--- config.mk ---
export PLATFORM = ihp-sg13g2
export DESIGN_NAME = fp_norm_pipe
export DESIGN_NICKNAME = d
export VERILOG_FILES = /design/src/rtl/fp_norm_pipe_pkg.sv /design/src/rtl/bsl.sv /design/src/rtl/count_lead_zero.sv /design/src/rtl/fp_norm_pipe.sv
export SDC_FILE = /design/constraint.sdc
export NUM_CORES = 1
export LEC_CHECK = 0
export BUFFER_PORTS_ARGS = -buffer_cell sg13g2_buf_2
export CAP_MARGIN = 25
export CORE_MARGIN = 20
export CORE_UTILIZATION = 53
export CTS_CLUSTER_DIAMETER = 80
export DETAILED_ROUTE_END_ITERATION = 10
export PLACE_DENSITY_LB_ADDON = 0.05
export SYNTH_ARGS = -nofsm -noshare
export SYNTH_HDL_FRONTEND = slang
export SYNTH_HIERARCHICAL = 1
export SYNTH_SLANG_ARGS = --single-unit
--- constraint.sdc ---
create_clock -name clk -period 2.2 [get_ports clk]
set_input_delay 0.55 -clock clk [delete_from_list [all_inputs] [get_ports clk]]
set_output_delay 0.55 -clock clk [all_outputs]
set_load 0.01 [all_outputs]
--- src/rtl/fp_norm_pipe_pkg.sv ---
// Shared FPU normalizer definitions: default widths, clog2 helper and the
// zero/underflow flag layout consumed by the rounder.
package fp_norm_pipe_pkg;

  localparam int FP_MW = 32;
  localparam int FP_EW = 8;

  function automatic int fp_clog2(input int v);
    int r;
    r = 0;
    while ((1 << r) < v) r++;
    return r;
  endfunction

  typedef struct packed {
    logic zero;
    logic uflow;
  } norm_flags_t;

endpackage

--- src/rtl/bsl.sv ---
// Logarithmic barrel shift-left over 2**SWIDTH bits with a constant filler bit.
module bsl #(
  parameter int   SWIDTH = 5,
  parameter logic FILLER = 1'b0,
  parameter int   DW     = 1 << SWIDTH
) (
  input  logic [DW-1:0]     din,
  input  logic [SWIDTH-1:0] sh,
  output logic [DW-1:0]     dout
);

  logic [SWIDTH:0][DW-1:0] stg;

  assign stg[0] = din;

  for (genvar i = 0; i < SWIDTH; i++) begin : g_stage
    localparam int S = 1 << i;
    assign stg[i+1] = sh[i] ? {stg[i][DW-1-S:0], {S{FILLER}}} : stg[i];
  end

  assign dout = stg[SWIDTH];

endmodule

--- src/rtl/count_lead_zero.sv ---
// Leading-zero counter; an all-zero input reports W_IN-1.
module count_lead_zero #(
  parameter int W_IN = 32,
  parameter int LW   = $clog2(W_IN)
) (
  input  logic [W_IN-1:0] din,
  output logic [LW-1:0]   lz
);

  // Scan upward so the highest set bit is the last one to write lz.
  always_comb begin
    lz = LW'(W_IN - 1);
    for (int i = 0; i < W_IN; i++)
      if (din[i]) lz = LW'(W_IN - 1 - i);
  end

endmodule

--- src/rtl/fp_norm_pipe.sv ---
// Post-add normalizer: two-stage valid/ready pipe (capture+lzc, shift+adjust).
// Optional saturating underflow counter under FP_NORM_UFLOW_CNT_EN.
module fp_norm_pipe
  import fp_norm_pipe_pkg::*;
#(
  parameter int MW = FP_MW,
  parameter int EW = FP_EW,
  parameter int LW = fp_clog2(MW)
) (
  input  logic          clk,
  input  logic          rst_n,
  input  logic          in_valid,
  output logic          in_ready,
  input  logic          in_sign,
  input  logic [EW-1:0] in_exp,
  input  logic [MW-1:0] in_mant,
  output logic          out_valid,
  input  logic          out_ready,
  output logic          out_sign,
  output logic [EW-1:0] out_exp,
  output logic [MW-1:0] out_mant,
  output logic          out_zero,
  output logic          out_uflow
`ifdef FP_NORM_UFLOW_CNT_EN
  , output logic [15:0] uflow_cnt
`endif
);

  localparam int STAGES = 2;
  localparam int CW     = ((EW > LW) ? EW : LW) + 1;

  typedef struct packed {
    logic          sign;
    logic [EW-1:0] exp;
    logic [MW-1:0] mant;
    logic [LW-1:0] lz;
  } s1_t;

  typedef struct packed {
    logic          sign;
    logic [EW-1:0] exp;
    logic [MW-1:0] mant;
    norm_flags_t   flags;
  } s2_t;

  logic [STAGES:1] vld_q;
  logic [STAGES:0] vld_pipe;
  logic            s1_rdy, s2_rdy;
  s1_t             s1_q, s1_d;
  s2_t             s2_q, s2_d;
  logic [LW-1:0]   lz;
  logic [CW-1:0]   lz_ext, exp_ext;
  logic            use_exp;
  logic [LW-1:0]   sh_amt;
  logic [MW-1:0]   shifted;

  assign vld_pipe = {vld_q, in_valid};
  assign s2_rdy   = ~vld_pipe[2] | out_ready;
  assign s1_rdy   = ~vld_pipe[1] | s2_rdy;
  assign in_ready = s1_rdy;

  count_lead_zero #(.W_IN(MW), .LW(LW)) u_lzc (
    .din (in_mant),
    .lz  (lz)
  );

  assign s1_d = '{sign: in_sign, exp: in_exp, mant: in_mant, lz: lz};

  // Widen both operands so an exponent wider than the lz field compares correctly.
  assign lz_ext  = CW'(s1_q.lz);
  assign exp_ext = CW'(s1_q.exp);
  assign use_exp = ~(lz_ext < exp_ext);
  // On underflow exp <= lz < MW, so the truncated exponent is the exact shift.
  assign sh_amt  = use_exp ? LW'(s1_q.exp) : s1_q.lz;

  bsl #(.SWIDTH(LW), .FILLER(1'b0)) u_shift (
    .din  (s1_q.mant),
    .sh   (sh_amt),
    .dout (shifted)
  );

  always_comb begin
    s2_d      = '0;
    s2_d.sign = s1_q.sign;
    if (s1_q.mant == '0) begin
      s2_d.flags.zero = 1'b1;
    end else if (!use_exp) begin
      s2_d.mant = shifted;
      s2_d.exp  = EW'(exp_ext - lz_ext);
    end else begin
      s2_d.mant        = shifted;
      s2_d.flags.uflow = 1'b1;
    end
  end

  always_ff @(posedge clk or negedge rst_n) begin
    if (!rst_n) begin
      vld_q <= '0;
      s1_q  <= '0;
      s2_q  <= '0;
    end else begin
      if (s1_rdy) vld_q[1] <= vld_pipe[0];
      if (s2_rdy) vld_q[2] <= vld_pipe[1];
      if (vld_pipe[0] && s1_rdy) s1_q <= s1_d;
      if (vld_pipe[1] && s2_rdy) s2_q <= s2_d;
    end
  end

  assign out_valid = vld_pipe[2];
  assign out_sign  = s2_q.sign;
  assign out_exp   = s2_q.exp;
  assign out_mant  = s2_q.mant;
  assign out_zero  = s2_q.flags.zero;
  assign out_uflow = s2_q.flags.uflow;

`ifdef FP_NORM_UFLOW_CNT_EN
  always_ff @(posedge clk or negedge rst_n) begin
    if (!rst_n)
      uflow_cnt <= '0;
    else if (out_valid && out_ready && out_uflow && (uflow_cnt != 16'hFFFF))
      uflow_cnt <= uflow_cnt + 16'd1;
  end
`endif

endmodule

--- ihp-sg13g2_excerpts/config.mk ---
# Excerpt of ihp-sg13g2/config.mk
# The design's config.mk overrides what is set with ?=.
export DONT_USE_CELLS += \
sg13g2_lgcp_1 \
sg13g2_sighold \
sg13g2_slgcp_1 \
sg13g2_dfrbp_2
export IO_PLACER_V ?= Metal2
export IO_PLACER_H ?= Metal3
export MIN_ROUTING_LAYER    ?= Metal2
export MAX_ROUTING_LAYER    ?= Metal5
--- ihp-sg13g2_excerpts/tech.lef ---
# Excerpt of ihp-sg13g2/lef/sg13g2_tech.lef
LAYER Metal2
  TYPE ROUTING ;
  DIRECTION VERTICAL ;
  PITCH 0.48 ;
  WIDTH 0.20 ;
END Metal2
LAYER Metal3
  TYPE ROUTING ;
  DIRECTION HORIZONTAL ;
  PITCH 0.42 ;
  WIDTH 0.20 ;
END Metal3
LAYER Metal4
  TYPE ROUTING ;
  DIRECTION VERTICAL ;
  PITCH 0.48 ;
  WIDTH 0.20 ;
END Metal4
LAYER Metal5
  TYPE ROUTING ;
  DIRECTION HORIZONTAL ;
  PITCH 0.42 ;
  WIDTH 0.20 ;
END Metal5
# Excerpt of ihp-sg13g2/lef/sg13g2_stdcell.lef
SITE CoreSite
  CLASS CORE ;
  SIZE 0.48 BY 3.78 ;
END CoreSite
--- ihp-sg13g2_excerpts/setRC.tcl ---
# Excerpt of ihp-sg13g2/setRC.tcl
# kohm/um and pF/um, for estimates until the routed wires are extracted.
set_layer_rc -layer Metal2 -resistance 2.53519E-03 -capacitance 1.69121E-04
set_layer_rc -layer Metal3 -resistance 1.54329E-03 -capacitance 1.82832E-04
set_layer_rc -layer Metal4 -resistance 6.31424E-04 -capacitance 1.66454E-04
set_layer_rc -layer Metal5 -resistance 6.84051E-04 -capacitance 8.57431E-05
set_wire_rc -signal -resistance 2.07259E-03 -capacitance 1.73072E-04
set_wire_rc -clock -resistance 2.48603E-03 -capacitance 1.44812E-04
--- ihp-sg13g2_excerpts/cells.lib ---
/* Parts of the Liberty data used for synthesis and timing (excerpt, values as in the source).
   Cells: for some kinds of gate, the type with the most total area after synthesis of the first
   run. Some cells of the worst setup path after synthesis of the first run are included. Delay
   tables are given for some arcs of that path. Of an arc's conditions, only those that set its
   delay on the path are kept. Further tables are examples, with their first few index points only.
   Other cells, attributes and tables are omitted. */
/* ihp-sg13g2/lib/sg13g2_stdcell_typ_1p20V_25C.lib */
library (sg13g2_stdcell_typ_1p20V_25C) {
  delay_model : table_lookup;
  capacitive_load_unit (1,pf);
  leakage_power_unit : "1pW";
  time_unit : "1ns";
  voltage_unit : "1V";
  nom_temperature : 25;
  nom_voltage : 1.2;
  operating_conditions (sg13g2_stdcell_typ_1p20V_25C) {
    process : 1;
    temperature : 25;
    voltage : 1.2;
  }
  lu_table_template (TIMING_DELAY_7x7ds1) {
    variable_1 : input_net_transition;
    variable_2 : total_output_net_capacitance;
  }
  power_lut_template (passive_POWER_7x1ds1) {
    variable_1 : input_transition_time;
  }
  cell (sg13g2_a22oi_1) {
    area : 10.8486;
    cell_leakage_power : 138.865;
    pin (Y) {
      direction : "output";
      function : "!((A1*A2)+(B1*B2))";
    }
    pin (A1) {
      direction : "input";
      capacitance : 0.00310361;
      rise_capacitance : 0.00308057;
      fall_capacitance : 0.00312665;
    }
    pin (A2) {
      direction : "input";
      capacitance : 0.00309569;
      rise_capacitance : 0.00314706;
      fall_capacitance : 0.00304433;
    }
    pin (B1) {
      direction : "input";
      capacitance : 0.00303787;
      rise_capacitance : 0.00317505;
      fall_capacitance : 0.0029007;
    }
    pin (B2) {
      direction : "input";
      capacitance : 0.00301539;
      rise_capacitance : 0.00307879;
      fall_capacitance : 0.002952;
    }
  }
  cell (sg13g2_buf_8) {
    area : 23.5872;
    pin (X) {
      direction : "output";
      function : "A";
      timing () {
        related_pin : "A";
        timing_sense : positive_unate;
        timing_type : combinational;
        cell_rise (TIMING_DELAY_7x7ds1) {
          index_1 ("0.0186, 0.0966, 0.174, 0.3294, 0.6408, 1.263, 2.5074");
          index_2 ("0.001, 0.1872, 0.312, 0.5184, 0.864, 1.44, 2.4");
          values ( \
            "0.0558704, 0.128711, 0.172578, 0.244419, 0.365035, 0.565099, 0.898737", \
            "0.0936785, 0.167695, 0.211413, 0.283443, 0.403843, 0.604508, 0.938082", \
            "0.118276, 0.194256, 0.23788, 0.309986, 0.430223, 0.630608, 0.964049", \
            "0.153844, 0.234287, 0.277558, 0.348997, 0.468887, 0.668695, 1.00243", \
            "0.202884, 0.292883, 0.335451, 0.406911, 0.526009, 0.725633, 1.05896", \
            "0.269509, 0.377137, 0.419155, 0.489546, 0.608051, 0.806617, 1.13888", \
            "0.359444, 0.487487, 0.536873, 0.606497, 0.725066, 0.923544, 1.25452" \
          );
        }
      }
    }
    pin (A) {
      direction : "input";
      capacitance : 0.00856578;
      rise_capacitance : 0.00870885;
      fall_capacitance : 0.00842272;
    }
  }
  cell (sg13g2_dfrbpq_1) {
    area : 48.9888;
    cell_leakage_power : 510.516;
    pin (Q) {
      direction : "output";
      function : "IQ";
    }
    pin (CLK) {
      direction : "input";
      capacitance : 0.00276968;
      rise_capacitance : 0.00296935;
      fall_capacitance : 0.00253673;
      internal_power () {
        rise_power (passive_POWER_7x1ds1) {
          index_1 ("0.0186, 0.0966, 0.174");
          values ( \
            "0.0110468, 0.0106605, 0.0106869" \
          );
        }
      }
    }
    pin (D) {
      direction : "input";
      capacitance : 0.00141962;
      rise_capacitance : 0.00140953;
      fall_capacitance : 0.00142972;
    }
    pin (RESET_B) {
      direction : "input";
      capacitance : 0.00508666;
      rise_capacitance : 0.00509659;
      fall_capacitance : 0.00507838;
    }
    ff (IQ,IQN) {
      clear : "RESET_B'";
      clocked_on : "CLK";
      next_state : "D";
    }
  }
  cell (sg13g2_mux2_1) {
    area : 18.144;
    cell_leakage_power : 246.339;
    pin (X) {
      direction : "output";
      function : "(!S*A0)+(S*A1)";
    }
    pin (A0) {
      direction : "input";
      capacitance : 0.00278055;
      rise_capacitance : 0.00282301;
      fall_capacitance : 0.00273808;
    }
    pin (A1) {
      direction : "input";
      capacitance : 0.00288461;
      rise_capacitance : 0.0029269;
      fall_capacitance : 0.00284232;
    }
    pin (S) {
      direction : "input";
      capacitance : 0.00505031;
      rise_capacitance : 0.00509659;
      fall_capacitance : 0.00500403;
    }
  }
  cell (sg13g2_mux2_2) {
    area : 19.9584;
    pin (X) {
      direction : "output";
      function : "(!S*A0)+(S*A1)";
      timing () {
        related_pin : "S";
        timing_sense : positive_unate;
        timing_type : combinational;
        when : "(!A0 * A1)";
        cell_fall (TIMING_DELAY_7x7ds1) {
          index_1 ("0.0186, 0.0966, 0.174, 0.3294, 0.6408, 1.263, 2.5074");
          index_2 ("0.001, 0.0468, 0.078, 0.1296, 0.216, 0.36, 0.6");
          values ( \
            "0.129359, 0.208098, 0.245825, 0.305099, 0.401617, 0.561606, 0.827789", \
            "0.16078, 0.239513, 0.277549, 0.336717, 0.43339, 0.593449, 0.860206", \
            "0.184982, 0.264767, 0.302877, 0.362261, 0.45912, 0.619209, 0.885455", \
            "0.22366, 0.306787, 0.345415, 0.405203, 0.502309, 0.662273, 0.928614", \
            "0.281418, 0.371096, 0.410847, 0.471371, 0.568473, 0.729071, 0.995039", \
            "0.359791, 0.461775, 0.503719, 0.566228, 0.663517, 0.823924, 1.09", \
            "0.466823, 0.587272, 0.633691, 0.699675, 0.7999, 0.959665, 1.22613" \
          );
        }
      }
    }
    pin (A0) {
      direction : "input";
      capacitance : 0.00277208;
      rise_capacitance : 0.00281155;
      fall_capacitance : 0.0027326;
    }
    pin (A1) {
      direction : "input";
      capacitance : 0.00287527;
      rise_capacitance : 0.00291488;
      fall_capacitance : 0.00283566;
    }
    pin (S) {
      direction : "input";
      capacitance : 0.00504218;
      rise_capacitance : 0.0050886;
      fall_capacitance : 0.00499575;
    }
  }
  cell (sg13g2_nor2_1) {
    area : 7.2576;
    cell_leakage_power : 82.9235;
    pin (Y) {
      direction : "output";
      function : "!(A+B)";
    }
    pin (A) {
      direction : "input";
      capacitance : 0.00304068;
      rise_capacitance : 0.00301218;
      fall_capacitance : 0.00306918;
    }
    pin (B) {
      direction : "input";
      capacitance : 0.00291906;
      rise_capacitance : 0.00299277;
      fall_capacitance : 0.00284534;
    }
  }
}
== Word-level counts from Yosys, hierarchy flattened ==
Cells that the tools add are included.

* $add $sub $neg: 1
* Multiply operators: 0
* Divide/modulo/power cells: 0
* Magnitude comparators: 1
* Equality and inequality tests: 0
* Shift-type cells: 0
* Mux-type cells: 42
* Bitwise operators: 4
* Reductions and logical operators: 3

{| class="wikitable"
|+ Operators with widths
! cell !! count
|-
| $mux 32 || 5
|-
| $mux 5 || 17
|-
| $mux 40 || 1
|-
| $logic_not 32->1 || 1
|-
| $mux 4 || 8
|-
| $mux 3 || 4
|-
| $lt 5x8->1 || 1
|-
| $mux 8 || 1
|-
| $sub 8x5->8 || 1
|-
| $mux 1 || 4
|-
| $mux 2 || 2
|-
| $logic_and 1x1->1 || 2
|-
| $not 1->1 || 2
|-
| $or 1x1->1 || 2
|}

* Register bits: 91
* Bits in latches: 0
* Memory bits (writable): 0
* Memory bits (read-only): 0
* Bits of input ports: 45
* Output and inout port bits: 45
* Word-level logic and storage cells: 62
* Memories kept: 0

== Logic depth before layout (Yosys ltp) ==
Gate-level depths: netlist of the first run.

* Depth after elaboration: 31
* Gate-level depth with buffers: 16
* Mapped depth without buffers: 13

== Modules after synthesis ==
The synthesis of the first run kept the hierarchy.

{| class="wikitable"
|+ By module, submodules not included
! module !! instances !! cells an instance !! area each (um^2)
|-
| fp_norm_pipe || 1 || 311 || 6962.5
|-
| bsl || 1 || 222 || 3002.2
|-
| count_lead_zero || 1 || 64 || 636.9
|}

== Least setup slack after synthesis of the first run ==
OpenSTA, ideal clock, no wires.

* Kind: reg-to-reg
* From: register s1_q, in the netlist exp_ext[0]
* To: register s2_q, in the netlist out_mant[28]
* Data arrival time: 1.995 ns
* Data required time: 2.081 ns
* Slack: 0.086 ns
* Cell stages (with the launch flop): 16
* Buffers on the path: 2
* Cells stage by stage: dfrbpq_1 > nand2b_2 > a21o_1 > a221oi_1 > or4_1 > and2_1 > buf_8 > mux2_1 > buf_16 > mux2_2 > mux2_1 > mux2_1 > mux2_1 > a21o_1 > a22oi_1 > inv_1

{| class="wikitable"
|+ RTL lines
! what !! line !! RTL
|-
| from (decl) || fp_norm_pipe.sv:49 || <nowiki>s1_t s1_q, s1_d;</nowiki>
|-
| from (signal assigned) || fp_norm_pipe.sv:99 || <nowiki>s1_q <= '0;</nowiki>
|-
| from (signal assigned) || fp_norm_pipe.sv:104 || <nowiki>if (vld_pipe[0] && s1_rdy) s1_q <= s1_d;</nowiki>
|-
| $lt 5x8->1 || fp_norm_pipe.sv:72 || <nowiki>assign use_exp = ~(lz_ext < exp_ext);</nowiki>
|-
| $mux 5 || fp_norm_pipe.sv:74 || <nowiki>assign sh_amt = use_exp ? LW'(s1_q.exp) : s1_q.lz;</nowiki>
|-
| named net sh_amt[1] || fp_norm_pipe.sv:54 || <nowiki>logic [LW-1:0] sh_amt;</nowiki>
|-
| $mux 32 (4 in a row) || bsl.sv:18 || <nowiki>assign stg[i+1] = sh[i] ? {stg[i][DW-1-S:0], {S{FILLER}}} : stg[i];</nowiki>
|-
| named net shifted[28] || fp_norm_pipe.sv:55 || <nowiki>logic [MW-1:0] shifted;</nowiki>
|-
| $mux 40 || fp_norm_pipe.sv:85 || <nowiki>if (s1_q.mant == '0) begin</nowiki>
|-
| to (signal assigned) || fp_norm_pipe.sv:100 || <nowiki>s2_q <= '0;</nowiki>
|-
| to (signal assigned) || fp_norm_pipe.sv:105 || <nowiki>if (vld_pipe[1] && s2_rdy) s2_q <= s2_d;</nowiki>
|-
| to (decl) || fp_norm_pipe.sv:50 || <nowiki>s2_t s2_q, s2_d;</nowiki>
|}

The timed path passes the listed nets, and every way through them passes these cells.
A chain may end at the register's enable or synchronous reset.

== Final worst setup path of the first run ==
Same ends and word-level chain as after synthesis.

== The excerpt's cells in the synthesized netlist of the first run ==
{| class="wikitable"
|+ Instances and area
! cell type !! count !! area of all instances (um^2)
|-
| dfrbpq_1 || 91 || 4458.0
|-
| mux2_1 || 95 || 1723.7
|-
| a22oi_1 || 48 || 520.7
|-
| nor2_1 || 40 || 290.3
|-
| mux2_2 || 11 || 219.5
|-
| buf_8 || 8 || 188.7
|-
| types not in the excerpt (32) || 304 || 3200.6
|-
| all cells || 597 || 10601.5
|}

== Worst setup path after synthesis of the first run, arc by arc ==
OpenSTA, ideal clock, no wires.

* Kind: reg-to-reg
* Launch clock arrival: 0.0000 ns

{| class="wikitable"
|+ Arcs
! cell type !! pins !! edges !! input transition (ns) !! fanout !! load (pF) !! cell delay (ns)
|-
| dfrbpq_1 || CLK->Q || rise->fall || 0.0000 || 5 || 0.0136 || 0.1762
|-
| nand2b_2 || A_N->Y || fall->fall || 0.0506 || 5 || 0.0144 || 0.1303
|-
| a21o_1 || A2->X || fall->fall || 0.0636 || 2 || 0.0058 || 0.1325
|-
| a221oi_1 || B2->Y || fall->rise || 0.0360 || 2 || 0.0055 || 0.1540
|-
| or4_1 || C->X || rise->rise || 0.1384 || 3 || 0.0112 || 0.1481
|-
| and2_1 || A->X || rise->rise || 0.0596 || 1 || 0.0087 || 0.1070
|-
| buf_8 || A->X || rise->rise || 0.0495 || 5 || 0.0231 || 0.0796
|-
| mux2_1 || S->X || rise->fall || 0.0264 || 3 || 0.0302 || 0.2237
|-
| buf_16 || A->X || fall->fall || 0.1119 || 10 || 0.0568 || 0.1152
|-
| mux2_2 || S->X || fall->fall || 0.0297 || 3 || 0.0084 || 0.1465
|-
| mux2_1 || A1->X || fall->fall || 0.0450 || 2 || 0.0056 || 0.1231
|-
| mux2_1 || A0->X || fall->fall || 0.0430 || 2 || 0.0056 || 0.1225
|-
| mux2_1 || A0->X || fall->fall || 0.0432 || 2 || 0.0052 || 0.1213
|-
| a21o_1 || A2->X || fall->fall || 0.0422 || 1 || 0.0030 || 0.1156
|-
| a22oi_1 || B2->Y || fall->rise || 0.0276 || 1 || 0.0029 || 0.0635
|-
| inv_1 || A->Y || rise->fall || 0.0754 || 1 || 0.0014 || 0.0357
|}

* Data arrival time: 1.9950 ns
* Data required time: 2.0814 ns
* Slack: 0.0865 ns

==> impl_metrics.env, run 1 <==
export IMPL_synth_top_area_share=0.421
export IMPL_endpoint_kind="flip-flop"
export IMPL_viasPerCell=6.60
export IMPL_synth_area_top_cells="dfrbpq_1 42%, mux2_1 16%, a22oi_1 4.9%, mux4_1 4.3%, nor2_1 2.7%"
export IMPL_die_x_um=181
export IMPL_grt_max_degree=17
export IMPL_wl_per_cell_um=29.0
export IMPL_r2r_setup_slack_ns=0.007
export IMPL_worstSetupStartpointType="flip-flop"
export IMPL_grt_pass1_wl_um=35000
export IMPL_synthFlopType="dfrbpq_1"
export IMPL_finalCritPeriodShare=0.997
export IMPL_core_area_um2=19200
export IMPL_cts_buffer_depth=2
export IMPL_crit_required_ns=2.39
export IMPL_timing_final_ws_setup_ns=0.00718
export IMPL_max_vdd_ir_drop_mv=9.60
export IMPL_rsz0062_at_grt="yes"
export IMPL_reg2reg_depth=16
export IMPL_hold_path_class="flip-flop to flip-flop"
export IMPL_n_tap_cell=0
export IMPL_synth_seq_cells=91
export IMPL_fin_crit_ns=2.19
export IMPL_synth_cell_types=38
export IMPL_postSynthAreaPerCell_um2=17.8
export IMPL_die_h_um=181
export IMPL_relSlewSlack=0.845
export IMPL_total_power_w=0.00588
export IMPL_io_pins=90
export IMPL_worst_slew_pin_slew_ns=0.388
export IMPL_drt_iter0_markers=295
export IMPL_diodes=0
export IMPL_fanout_violations=1
export IMPL_routed_wl_um=22800
export IMPL_cts_sinks=91
export IMPL_syn_nets=642
export IMPL_setup_viol=0
export IMPL_cts_hold_fix_buffers=0
export IMPL_synthesis_area_um2=10600
export IMPL_clockRootBuffer="buf_8"
export IMPL_yosys_area_top_type="dfrbpq_1"
export IMPL_worstPathArrival_ns=2.38
export IMPL_place_ws_ns=-0.113
export IMPL_worstSetupStartpoint="exp_ext[0]"
export IMPL_ys_seq_area_frac=0.421
export IMPL_numCtsBuffers=17
export IMPL_drtPass1Iterations=4
export IMPL_cp_max_fo=5
export IMPL_crit_end="out_mant[28]"
export IMPL_slew_violations=0
export IMPL_p_leak_nw=491
export IMPL_violations="max-fanout violations"
export IMPL_hpwlAfterDp_um=18100
export IMPL_place_gp_congestion=0.559
export IMPL_fp_row_count=36
export IMPL_drv_cap=0
export IMPL_grt_usage=0.0921
export IMPL_power_density_nw_per_um2=461
export IMPL_synthCells=597
export IMPL_cts_htree_levels=4
export IMPL_dr_total_vias=5188
export IMPL_die_area_um2=32900
export IMPL_path_class="flip-flop to flip-flop"
export IMPL_worst_clock_skew_ns=0.0196
export IMPL_whs_ns=0.289
export IMPL_yosys_warnings=5
export IMPL_clk_latency_ns=0.31
export IMPL_ant_nets=0
export IMPL_antenna_found_initial=0
export IMPL_max_freq_mhz=456
export IMPL_gr_total_overflow=0
export IMPL_syn_to_final_growth_pct=20.5
export IMPL_cts_tree="built"
export IMPL_status="finished, violations left"
export IMPL_cts_clk_slew_worst_paths_ns=0.03
export IMPL_layout_drive_gt1_share=0.226
export IMPL_remaining_drc_errors=0
export IMPL_r2r_end="out_mant[28]"
export IMPL_grt_pass1_vias=5286
export IMPL_start_util=0.552
export IMPL_r2r_start="exp_ext[0]"
export IMPL_portBuffers=89
export IMPL_finalHoldViolCount=0
export IMPL_nets=828
-- worst min-delay path by stage --
| stage | start | endpoint | slack [ns] | cells past startpoint |
|---|---|---|---|---|
| floorplan | vld_q[1] | vld_q[2] | 0.27 | 1 |
| global placement | out_exp[7] | out_exp[7] | 0.28 | 2 |
| detailed placement | out_exp[7] | out_exp[7] | 0.28 | 2 |
| CTS | out_exp[7] | out_exp[7] | 0.29 | 2 |
| global route | vld_q[1] | vld_q[2] | 0.32 | 1 |
| finish | out_exp[7] | out_exp[7] | 0.29 | 2 |
-- cells by family (layout without fill, tap and decap cells) --
logic type,Yosys count,count (layout),synth area share
DFF,91,91,0.421
and+or+nand+nor,182,182,0.158
muxes,118,118,0.226
AOI/OAI and AO/OA,116,116,0.117
buffers and inverters,82,271,0.0664
xor gates and xnor gates,8,8,0.0110
-- through the flow --
stage | std cells | instance area, µm² | utilization | TNS (ns)
2_1_floorplan | 597 | 10600 | - | 0
3_3_place_gp | 753 | 11800 | 0.614 | -0.0243
3_5_place_dp | 753 | 11800 | 0.614 | -0.297
4_1_cts | 778 | 12600 | 0.657 | 0
5_1_grt | 786 | 12800 | 0.665 | -0.770
6_report | 786 | 12800 | 0.665 | 0
-- sequential cells by signal (all words and copies together) (netlist names) --
register / cells
s1_q: 33
out_mant: 32
exp_ext: 8
out_exp: 8
lz_ext: 5
vld_q: 2
out_sign: 1
out_uflow: 1
out_zero: 1
-- cells in the final DEF (no fill, tap or decap), drive strengths merged, types with 6 or more instances in the layout --
cell / instances
buf: 216
mux2: 106
dfrbpq: 91
inv: 55
a22oi: 48
nor2: 42
o21ai: 27
nand2: 26
nor4: 23
nand2b: 21
and2: 19
a21oi: 17
a21o: 16
nor2b: 13
or2: 12
mux4: 12
nand3: 10
a221oi: 8
nor3: 8
xnor2: 6
-- cells in the mapped netlist (5+ instances only) --
| cell | n |
|---|---|
| a21o_1 | 16 |
| a21oi_1 | 16 |
| a221oi_1 | 8 |
| a22oi_1 | 48 |
| and2_1 | 19 |
| buf_1 | 16 |
| buf_2 | 5 |
| buf_8 | 8 |
| dfrbpq_1 | 91 |
| inv_1 | 48 |
| mux2_1 | 95 |
| mux2_2 | 11 |
| mux4_1 | 12 |
| nand2_1 | 26 |
| nand2b_1 | 20 |
| nand3_1 | 10 |
| nor2_1 | 40 |
| nor2b_1 | 13 |
| nor3_1 | 8 |
| nor4_1 | 17 |
| nor4_2 | 6 |
| o21ai_1 | 27 |
| or2_1 | 12 |
| xnor2_1 | 6 |
-- cell type report --
type	count	area, µm²
Clock inverter	5	27.2
Fill cell	952	6430
Timing Repair Buffer	199	1750
Sequential cell	91	4470
Clock buffer	17	749
Multi-Input combinational cell	424	5500
Inverter	50	279
-- report_power, final --
group / total (W) / internal (W) / switching, W
logic: 0.00143 / 0.000758 / 0.000676
clock network: 0.00160 / 0.00109 / 0.000509
registers: 0.00284 / 0.00267 / 0.000175
total: 0.00588 / 0.00452 / 0.00136
-- per-layer routing --
metal	up-vias	global-route usage	wire length [µm]
Metal1	2604	-	-
Metal2	2436	0.228	11700
Metal3	146	0.148	10200
Metal4	2	0.00231	919
Metal5	-	0	19
-- worst max-delay path, cell delays in order (launching register included) --
cell and delay, ns:
dfrbpq_2 0.19, nand2b_2 0.09, buf_2 0.10, nand3_1 0.12, nor3_2 0.12, or4_1 0.11
and2_2 0.12, mux2_2 0.24, buf_2 0.10, buf_4 0.09, mux2_1 0.12, mux2_2 0.15
mux2_1 0.14, mux2_1 0.15, a21o_1 0.13, a22oi_1 0.07, inv_1 0.04
-- timing repair --
item	4_1_cts	5_1_grt
cloned	0	0
pin swaps	2	17
resized for setup	6	27
endpoints found under the setup margin	13	24
setup buffers	3	8
Power figures use the tool's default switching activity.
==> inputs of run 2 (changes only) <==
--- a/config.mk
+++ b/config.mk
@@ -5,6 +5,7 @@
 export SDC_FILE = /design/constraint.sdc
 export NUM_CORES = 1
 export LEC_CHECK = 0
+export ABC_AREA = 1
 export BUFFER_PORTS_ARGS = -buffer_cell sg13g2_buf_2
 export CAP_MARGIN = 25
 export CORE_MARGIN = 20
@@ -12,6 +13,8 @@
 export CTS_CLUSTER_DIAMETER = 80
 export DETAILED_ROUTE_END_ITERATION = 10
 export PLACE_DENSITY_LB_ADDON = 0.05
+export REMOVE_ABC_BUFFERS = 1
+export SLEW_MARGIN = 40
 export SYNTH_ARGS = -nofsm -noshare
 export SYNTH_HDL_FRONTEND = slang
 export SYNTH_HIERARCHICAL = 1
==> run 2 against run 1 <==
The run still ends with max-fanout violations unresolved; routed wire length grew 9.4%; critical endpoint is now out_mant[30]; die area grew 4.6%; synthesized cell count grew 36%.
==> impl_metrics.env, run 2 <==
export IMPL_status="finished, violations left"
export IMPL_violations="max-fanout violations"
export IMPL_setup_viol=0
export IMPL_muxShareOfSynthArea=0.0598
export IMPL_n_tap_cell=0
export IMPL_switchingPower_w=0.00166
export IMPL_drt_iter0_markers=460
export IMPL_final_common_cell="nand3_1"
export IMPL_largest_register="s1_q"
export IMPL_total_power_w=0.00624
export IMPL_synth_area_top_cells="dfrbpq_1 40%, nand3_1 16%, nand2_1 10%, mux2_1 6.0%, nand2_2 4.0%"
export IMPL_r2r_end="out_mant[30]"
export IMPL_gr_total_overflow=0
export IMPL_wl_per_cell_um=25.2
export IMPL_path_class="flip-flop to flip-flop"
export IMPL_fanout_violations=1
export IMPL_reg2reg_depth=22
export IMPL_p_int_w=0.00458
export IMPL_finalCritPeriodShare=0.950
export IMPL_grt_pass1_vias=6066
export IMPL_max_freq_mhz=478
export IMPL_nets=1034
export IMPL_synth_comb_area_leader="simple AND/OR/NAND/NOR gates"
export IMPL_yosys_warnings=5
export IMPL_viasPerCell=6.16
export IMPL_min_delay_start="out_mant[3]"
export IMPL_hold_path_class="flip-flop to flip-flop"
export IMPL_die_area_um2=34400
export IMPL_routed_wl_um=25000
export IMPL_slew_violations=0
export IMPL_cts_buffer_depth=2
export IMPL_syn_to_final_growth_pct=18.3
export IMPL_grt_max_degree=17
export IMPL_start_util=0.554
export IMPL_fin_crit_ns=2.09
export IMPL_synth_compound_area_share=0.0514
export IMPL_synth_xor_area_frac=0.00647
export IMPL_numCtsBuffers=17
export IMPL_synthCells=811
export IMPL_yosys_area_top_type="dfrbpq_1"
export IMPL_cts_tree="built"
export IMPL_fillCellCount=1065
export IMPL_synth_cells_most_frequent="201 x nand3_1, 162 x nand2_1, 91 x dfrbpq_1, 74 x inv_1, 44 x o21ai_1"
export IMPL_cts_htree_levels=4
export IMPL_worstSetupStartpointType="flip-flop"
export IMPL_swShare=0.267
export IMPL_ant_nets=0
export IMPL_place_gp_congestion=0.526
export IMPL_synth_cell_types=29
export IMPL_relSlewSlack=0.864
export IMPL_multi_input_area_um2=5540
export IMPL_ys_seq_area_frac=0.397
export IMPL_die_x_um=186
export IMPL_finalHoldViolCount=0
export IMPL_io_pins=90
export IMPL_worst_slew_pin_slew_ns=0.342
export IMPL_clkPwrFrac=0.261
export IMPL_max_vdd_ir_drop_mv=11.4
export IMPL_synthFlopType="dfrbpq_1"
export IMPL_synthesis_area_um2=11200
export IMPL_diodes=0
export IMPL_whs_path_depth=2
export IMPL_antenna_found_initial=0
export IMPL_postSynthAreaPerCell_um2=13.8
export IMPL_seq_area_um2=4470
export IMPL_synth_most_common_cell="nand3_1"
export IMPL_layout_drive_gt1_share=0.228
export IMPL_r2r_setup_slack_ns=0.11
export IMPL_grt_pass1_wl_um=37700
export IMPL_drv_cap=0
export IMPL_fp_row_count=37
export IMPL_core_area_um2=20300
export IMPL_synth_simple_area_share=0.371
export IMPL_final_cell_mix="201 x nand3_1, 150 x nand2_1, 112 x buf_2"
export IMPL_crit_required_ns=2.37
export IMPL_cts_sinks=91
export IMPL_clockRootBuffer="buf_8"
export IMPL_r2r_start="exp_ext[0]"
export IMPL_clk_latency_ns=0.31
export IMPL_worstPathArrival_ns=2.26
export IMPL_p_seq_frac=0.473
export IMPL_synth_seq_cells=91
export IMPL_p_leak_nw=523
export IMPL_fin_util=0.655
export IMPL_cts_clk_slew_worst_paths_ns=0.03
export IMPL_grt_usage=0.0946
export IMPL_cp_max_fo=7
export IMPL_hpwlAfterDp_um=19700
export IMPL_setup_tns_ns=0
export IMPL_dr_total_vias=6112
export IMPL_synth_top_area_share=0.397
export IMPL_worst_clock_skew_ns=0.0111
export IMPL_largest_reg_flops=33
export IMPL_drtPass1Iterations=5
export IMPL_endpoint_kind="flip-flop"
export IMPL_portBuffers=89
export IMPL_worstHoldEndpoint="out_mant[3]"
export IMPL_p_comb_frac=0.266
export IMPL_remaining_drc_errors=0
export IMPL_die_h_um=186
export IMPL_power_density_nw_per_um2=470
[run 2: changes by cell type in the layout (fill, tap and decap cells not counted), sizes merged, moves of 12 or more]
cell / before / now
nand2b: 21 / 5
a22oi: 48 / 0
a21o: 16 / 1
nand2: 26 / 203
o21ai: 27 / 44
mux2: 106 / 37
and3: 1 / 14
nand3: 10 / 201
inv: 55 / 95
nor2: 42 / 23
and2: 19 / 1
or2: 12 / 0
mux4: 12 / 0
[run 2: what timing repair did]
action                     4_1_cts  5_1_grt
hold buffers                     0        0
setup buffers                    0       15
resized for setup                0       44
setup endpoints to repair        0       32
[run 2: how the worst max path moves through the flow]
stage                     startpoint      endpoint  slack [ns]  cells past startpoint
final                     exp_ext[0]  out_mant[30]        0.11                     22
after global routing      exp_ext[1]  out_mant[28]       -0.09                     21
after CTS                  lz_ext[1]  out_mant[26]        0.03                     22
after detailed placement   lz_ext[1]  out_mant[26]        0.07                     22
after global placement    exp_ext[0]  out_mant[26]        0.15                     23
after floorplan            lz_ext[0]  out_mant[25]       -0.84                     18
[run 2: stage by stage]
stage	cell area, µm²	hold slack [ns]	worst slack, ns	cells
6_report	13300	0.288	0.109	992
5_1_grt	13300	0.300	-0.0882	992
3_5_place_dp	12200	0.282	0.0677	955
4_1_cts	13000	0.291	0.0275	977
3_3_place_gp	12200	0.278	0.148	955
2_1_floorplan	10500	0.275	-0.836	763
[run 2: kinds of logic after synthesis]
| family | Yosys count |
|---|---|
| simple gates | 478 |
| xor+xnor | 5 |
| compound gates | 62 |
| mux | 37 |
| buf+inv | 138 |
| flops | 91 |
[run 2: final cells by class]
type,count,share of cell area
clock inverters,5,0.00205
inverters,90,0.0432
clock buffers,17,0.0564
flip-flops and latches,91,0.336
repair buffers,207,0.145
multi-input cells,582,0.417
[run 2: power groups by stage]
stage / Clock, W / Combinational, W / Sequential, W
global placement: 0 / 0.00155 / 0.00296
detailed placement: 0 / 0.00158 / 0.00297
finish: 0.00163 / 0.00166 / 0.00295
CTS: 0.00164 / 0.00159 / 0.00295
floorplan: 0 / 0.000887 / 0.00297
global route: 0.00171 / 0.00183 / 0.00300
[run 2: critical path, stage by stage, from the launching register on]
cell,delay (ns)
dfrbpq_2,0.19
inv_4,0.03
nand2_2,0.05
a21oi_2,0.08
nor2b_1,0.05
nor2b_2,0.06
nand2_2,0.06
nand3_1,0.06
nand3_1,0.15
nand2_2,0.06
nand2_2,0.09
buf_1,0.09
o21ai_1,0.13
buf_8,0.12
inv_4,0.04
buf_1,0.09
nand3_1,0.09
nand3_1,0.15
nand3_1,0.07
nand3_1,0.11
nand2_1,0.06
inv_1,0.03
o21ai_1,0.08
[run 2: per-layer routing]
| layer | vias up | GRT usage | wire length, µm |
|---|---|---|---|
| Metal5 | - | 0 | 18 |
| Metal4 | 4 | 0.000790 | 1200 |
| Metal2 | 2749 | 0.225 | 12100 |
| Metal1 | 3132 | - | - |
| Metal3 | 227 | 0.160 | 11600 |
==> inputs of run 3 (changes only) <==
--- a/config.mk
+++ b/config.mk
@@ -5,7 +5,6 @@
 export SDC_FILE = /design/constraint.sdc
 export NUM_CORES = 1
 export LEC_CHECK = 0
-export ABC_AREA = 1
 export BUFFER_PORTS_ARGS = -buffer_cell sg13g2_buf_2
 export CAP_MARGIN = 25
 export CORE_MARGIN = 20
==> run 3 against run 2 <==
The run ends with max-fanout violations, negative setup slack unresolved; register-to-register slack got worse by 0.12 ns; sequential share of layout area rose by 1.1 points; global-route usage shrank 0.37 points; non-clock buffer count shrank 3; sequential power shrank 3%; maximum frequency shrank 5.5%; critical endpoint is now out_mant[28]; largest power group unchanged; highest routed layer is now Metal4.
==> impl_metrics.env, run 3 (synthesis results as in run 1) <==
export IMPL_fin_crit_ns=2.21
export IMPL_worstPathArrival_ns=2.40
export IMPL_fillCellCount=945
export IMPL_start_util=0.552
export IMPL_p_comb_frac=0.247
export IMPL_io_pins=90
export IMPL_r2r_setup_slack_ns=-0.01
export IMPL_grt_usage=0.0909
export IMPL_r2r_start="exp_ext[0]"
export IMPL_numCtsBuffers=17
export IMPL_die_h_um=181
export IMPL_switchingPower_w=0.00137
export IMPL_whs_path_depth=2
export IMPL_max_stage_delay_ns=0.26
export IMPL_timing_final_ws_setup_ns=-0.0124
export IMPL_viasPerCell=6.57
export IMPL_cp_slowest_cell="mux2_2"
export IMPL_dr_total_vias=5193
export IMPL_clockRootBuffer="buf_8"
export IMPL_final_common_cell="buf_2"
export IMPL_path_cells="nand2b_2 -> a21o_1 -> a221oi_1 -> or4_1 -> and2_2 -> mux2_2 -> buf_2 -> mux2_1 -> mux2_2 -> mux2_1 -> mux2_1 -> a21o_1 -> a22oi_1 -> inv_1"
export IMPL_cts_sinks=91
export IMPL_largest_reg_flops=33
export IMPL_n_tap_cell=0
export IMPL_crit_top_cell="mux2_1"
export IMPL_place_ws_ns=-0.0842
export IMPL_place_area_um2=11700
export IMPL_fp_row_count=36
export IMPL_clk_latency_ns=0.30
export IMPL_power_density_nw_per_um2=460
export IMPL_slew_violations=0
export IMPL_rsz0062_at_grt="yes"
export IMPL_fanout_violations=1
export IMPL_hpwlAfterDp_um=17900
export IMPL_finalCritPeriodShare=1.01
export IMPL_relSlewSlack=0.884
export IMPL_worst_clock_skew_ns=0.00405
export IMPL_finalHoldViolCount=0
export IMPL_r2r_end="out_mant[28]"
export IMPL_wl_per_cell_um=28.5
export IMPL_min_delay_start="out_zero"
export IMPL_remaining_drc_errors=0
export IMPL_cts_htree_levels=4
export IMPL_path_class="flip-flop to flip-flop"
export IMPL_grt_max_degree=17
export IMPL_nets=833
export IMPL_drtPass1Iterations=4
export IMPL_largest_register="s1_q"
export IMPL_portBuffers=89
export IMPL_crit_required_ns=2.38
export IMPL_worstSetupStartpointType="flip-flop"
export IMPL_grt_pass1_wl_um=35100
export IMPL_max_vdd_ir_drop_mv=4.29
export IMPL_fin_util=0.669
export IMPL_p_seq_frac=0.481
export IMPL_reg2reg_depth=14
export IMPL_total_power_w=0.00591
export IMPL_grt_pass1_vias=5295
export IMPL_swShare=0.232
export IMPL_core_area_um2=19200
export IMPL_antenna_found_initial=0
export IMPL_cp_max_fo=7
export IMPL_worstHoldEndpoint="out_zero"
export IMPL_setup_viol=1
export IMPL_violations="max-fanout violations, negative setup slack"
export IMPL_final_area_um2=12800
export IMPL_max_freq_mhz=452
export IMPL_ant_nets=0
export IMPL_final_cell_mix="109 x buf_2, 88 x mux2_1, 87 x buf_1"
export IMPL_drt_iter0_markers=389
export IMPL_cts_tree="built"
export IMPL_whs_ns=0.291
export IMPL_die_x_um=181
export IMPL_worst_slew_pin_slew_ns=0.290
export IMPL_diodes=0
export IMPL_syn_to_final_growth_pct=21.2
export IMPL_clkPwrFrac=0.272
export IMPL_gr_total_overflow=0
export IMPL_layout_drive_gt1_share=0.235
export IMPL_status="finished, violations left"
export IMPL_routed_wl_um=22500
export IMPL_place_gp_congestion=0.526
export IMPL_p_int_w=0.00454
export IMPL_endpoint_kind="flip-flop"
export IMPL_cts_hold_fix_buffers=0
export IMPL_hold_path_class="flip-flop to flip-flop"
export IMPL_cts_buffer_depth=2
export IMPL_p_leak_nw=490
export IMPL_drv_cap=0
export IMPL_cts_clk_slew_worst_paths_ns=0.03
export IMPL_die_area_um2=32900
[run 3: cell types whose count changed in the layout (fill, tap and decap cells not counted), moves of 24 or more]
cell / before / now
nand2_1: 150 / 26
nand2_2: 53 / 0
mux2_1: 37 / 88
inv_1: 77 / 53
a22oi_1: 0 / 48
nand3_1: 201 / 10
[run 3: layer usage]
layer / GRT usage / wire [µm] / vias up
Metal1: - / - / 2618
Metal5: 0 / 0 / -
Metal4: 0.00108 / 921 / 0
Metal2: 0.226 / 11400 / 2417
Metal3: 0.145 / 10200 / 158
[run 3: power groups by stage]
| stage | logic (W) | clock network (W) | registers [W] |
|---|---|---|---|
| after floorplan | 0.000845 | 0 | 0.00285 |
| after global placement | 0.00136 | 0 | 0.00285 |
| after detailed placement | 0.00138 | 0 | 0.00286 |
| after CTS | 0.00140 | 0.00163 | 0.00285 |
| after global routing | 0.00158 | 0.00170 | 0.00288 |
| final | 0.00146 | 0.00161 | 0.00285 |
[run 3: how the worst max path moves through the flow]
stage	to	from	slack, ns
after global routing	out_mant[28]	exp_ext[0]	-0.11
after detailed placement	out_mant[21]	exp_ext[3]	-0.08
final	out_mant[28]	exp_ext[0]	-0.01
after CTS	out_mant[21]	exp_ext[0]	0.003
after floorplan	out_mant[28]	exp_ext[0]	-0.42
after global placement	out_mant[28]	lz_ext[0]	-0.01
[run 3: what timing repair did]
item / CTS / global route
pin swaps: 4 / 20
setup buffers: 6 / 20
resized for setup: 10 / 38
endpoints found under the setup margin: 13 / 28
[run 3: cell type report]
class / count / area, µm² / share of cell area
inverter: 50 / 279 / 0.0217
clock buffer: 17 / 749 / 0.0583
timing repair buffer: 204 / 1780 / 0.139
multi-input combinational: 424 / 5540 / 0.432
clock inverter: 5 / 27.2 / 0.00212
sequential: 91 / 4470 / 0.348
[run 3: critical path: cells and delay by family (launching register included)]
kind                   cells  cell delay (ns)
buffers and inverters      2             0.17
and+or+nand+nor            3             0.38
AOI/OAI and AO/OA          4             0.51
muxes                      5             0.84
DFF                        1             0.19
[run 3: through the flow]
stage / cells / setup TNS (ns)
after floorplan: 565 / -10.76
after global placement: 743 / -0.0259
after detailed placement: 743 / -0.480
after CTS: 771 / 0
after global routing: 791 / -1.53
final: 791 / -0.0124
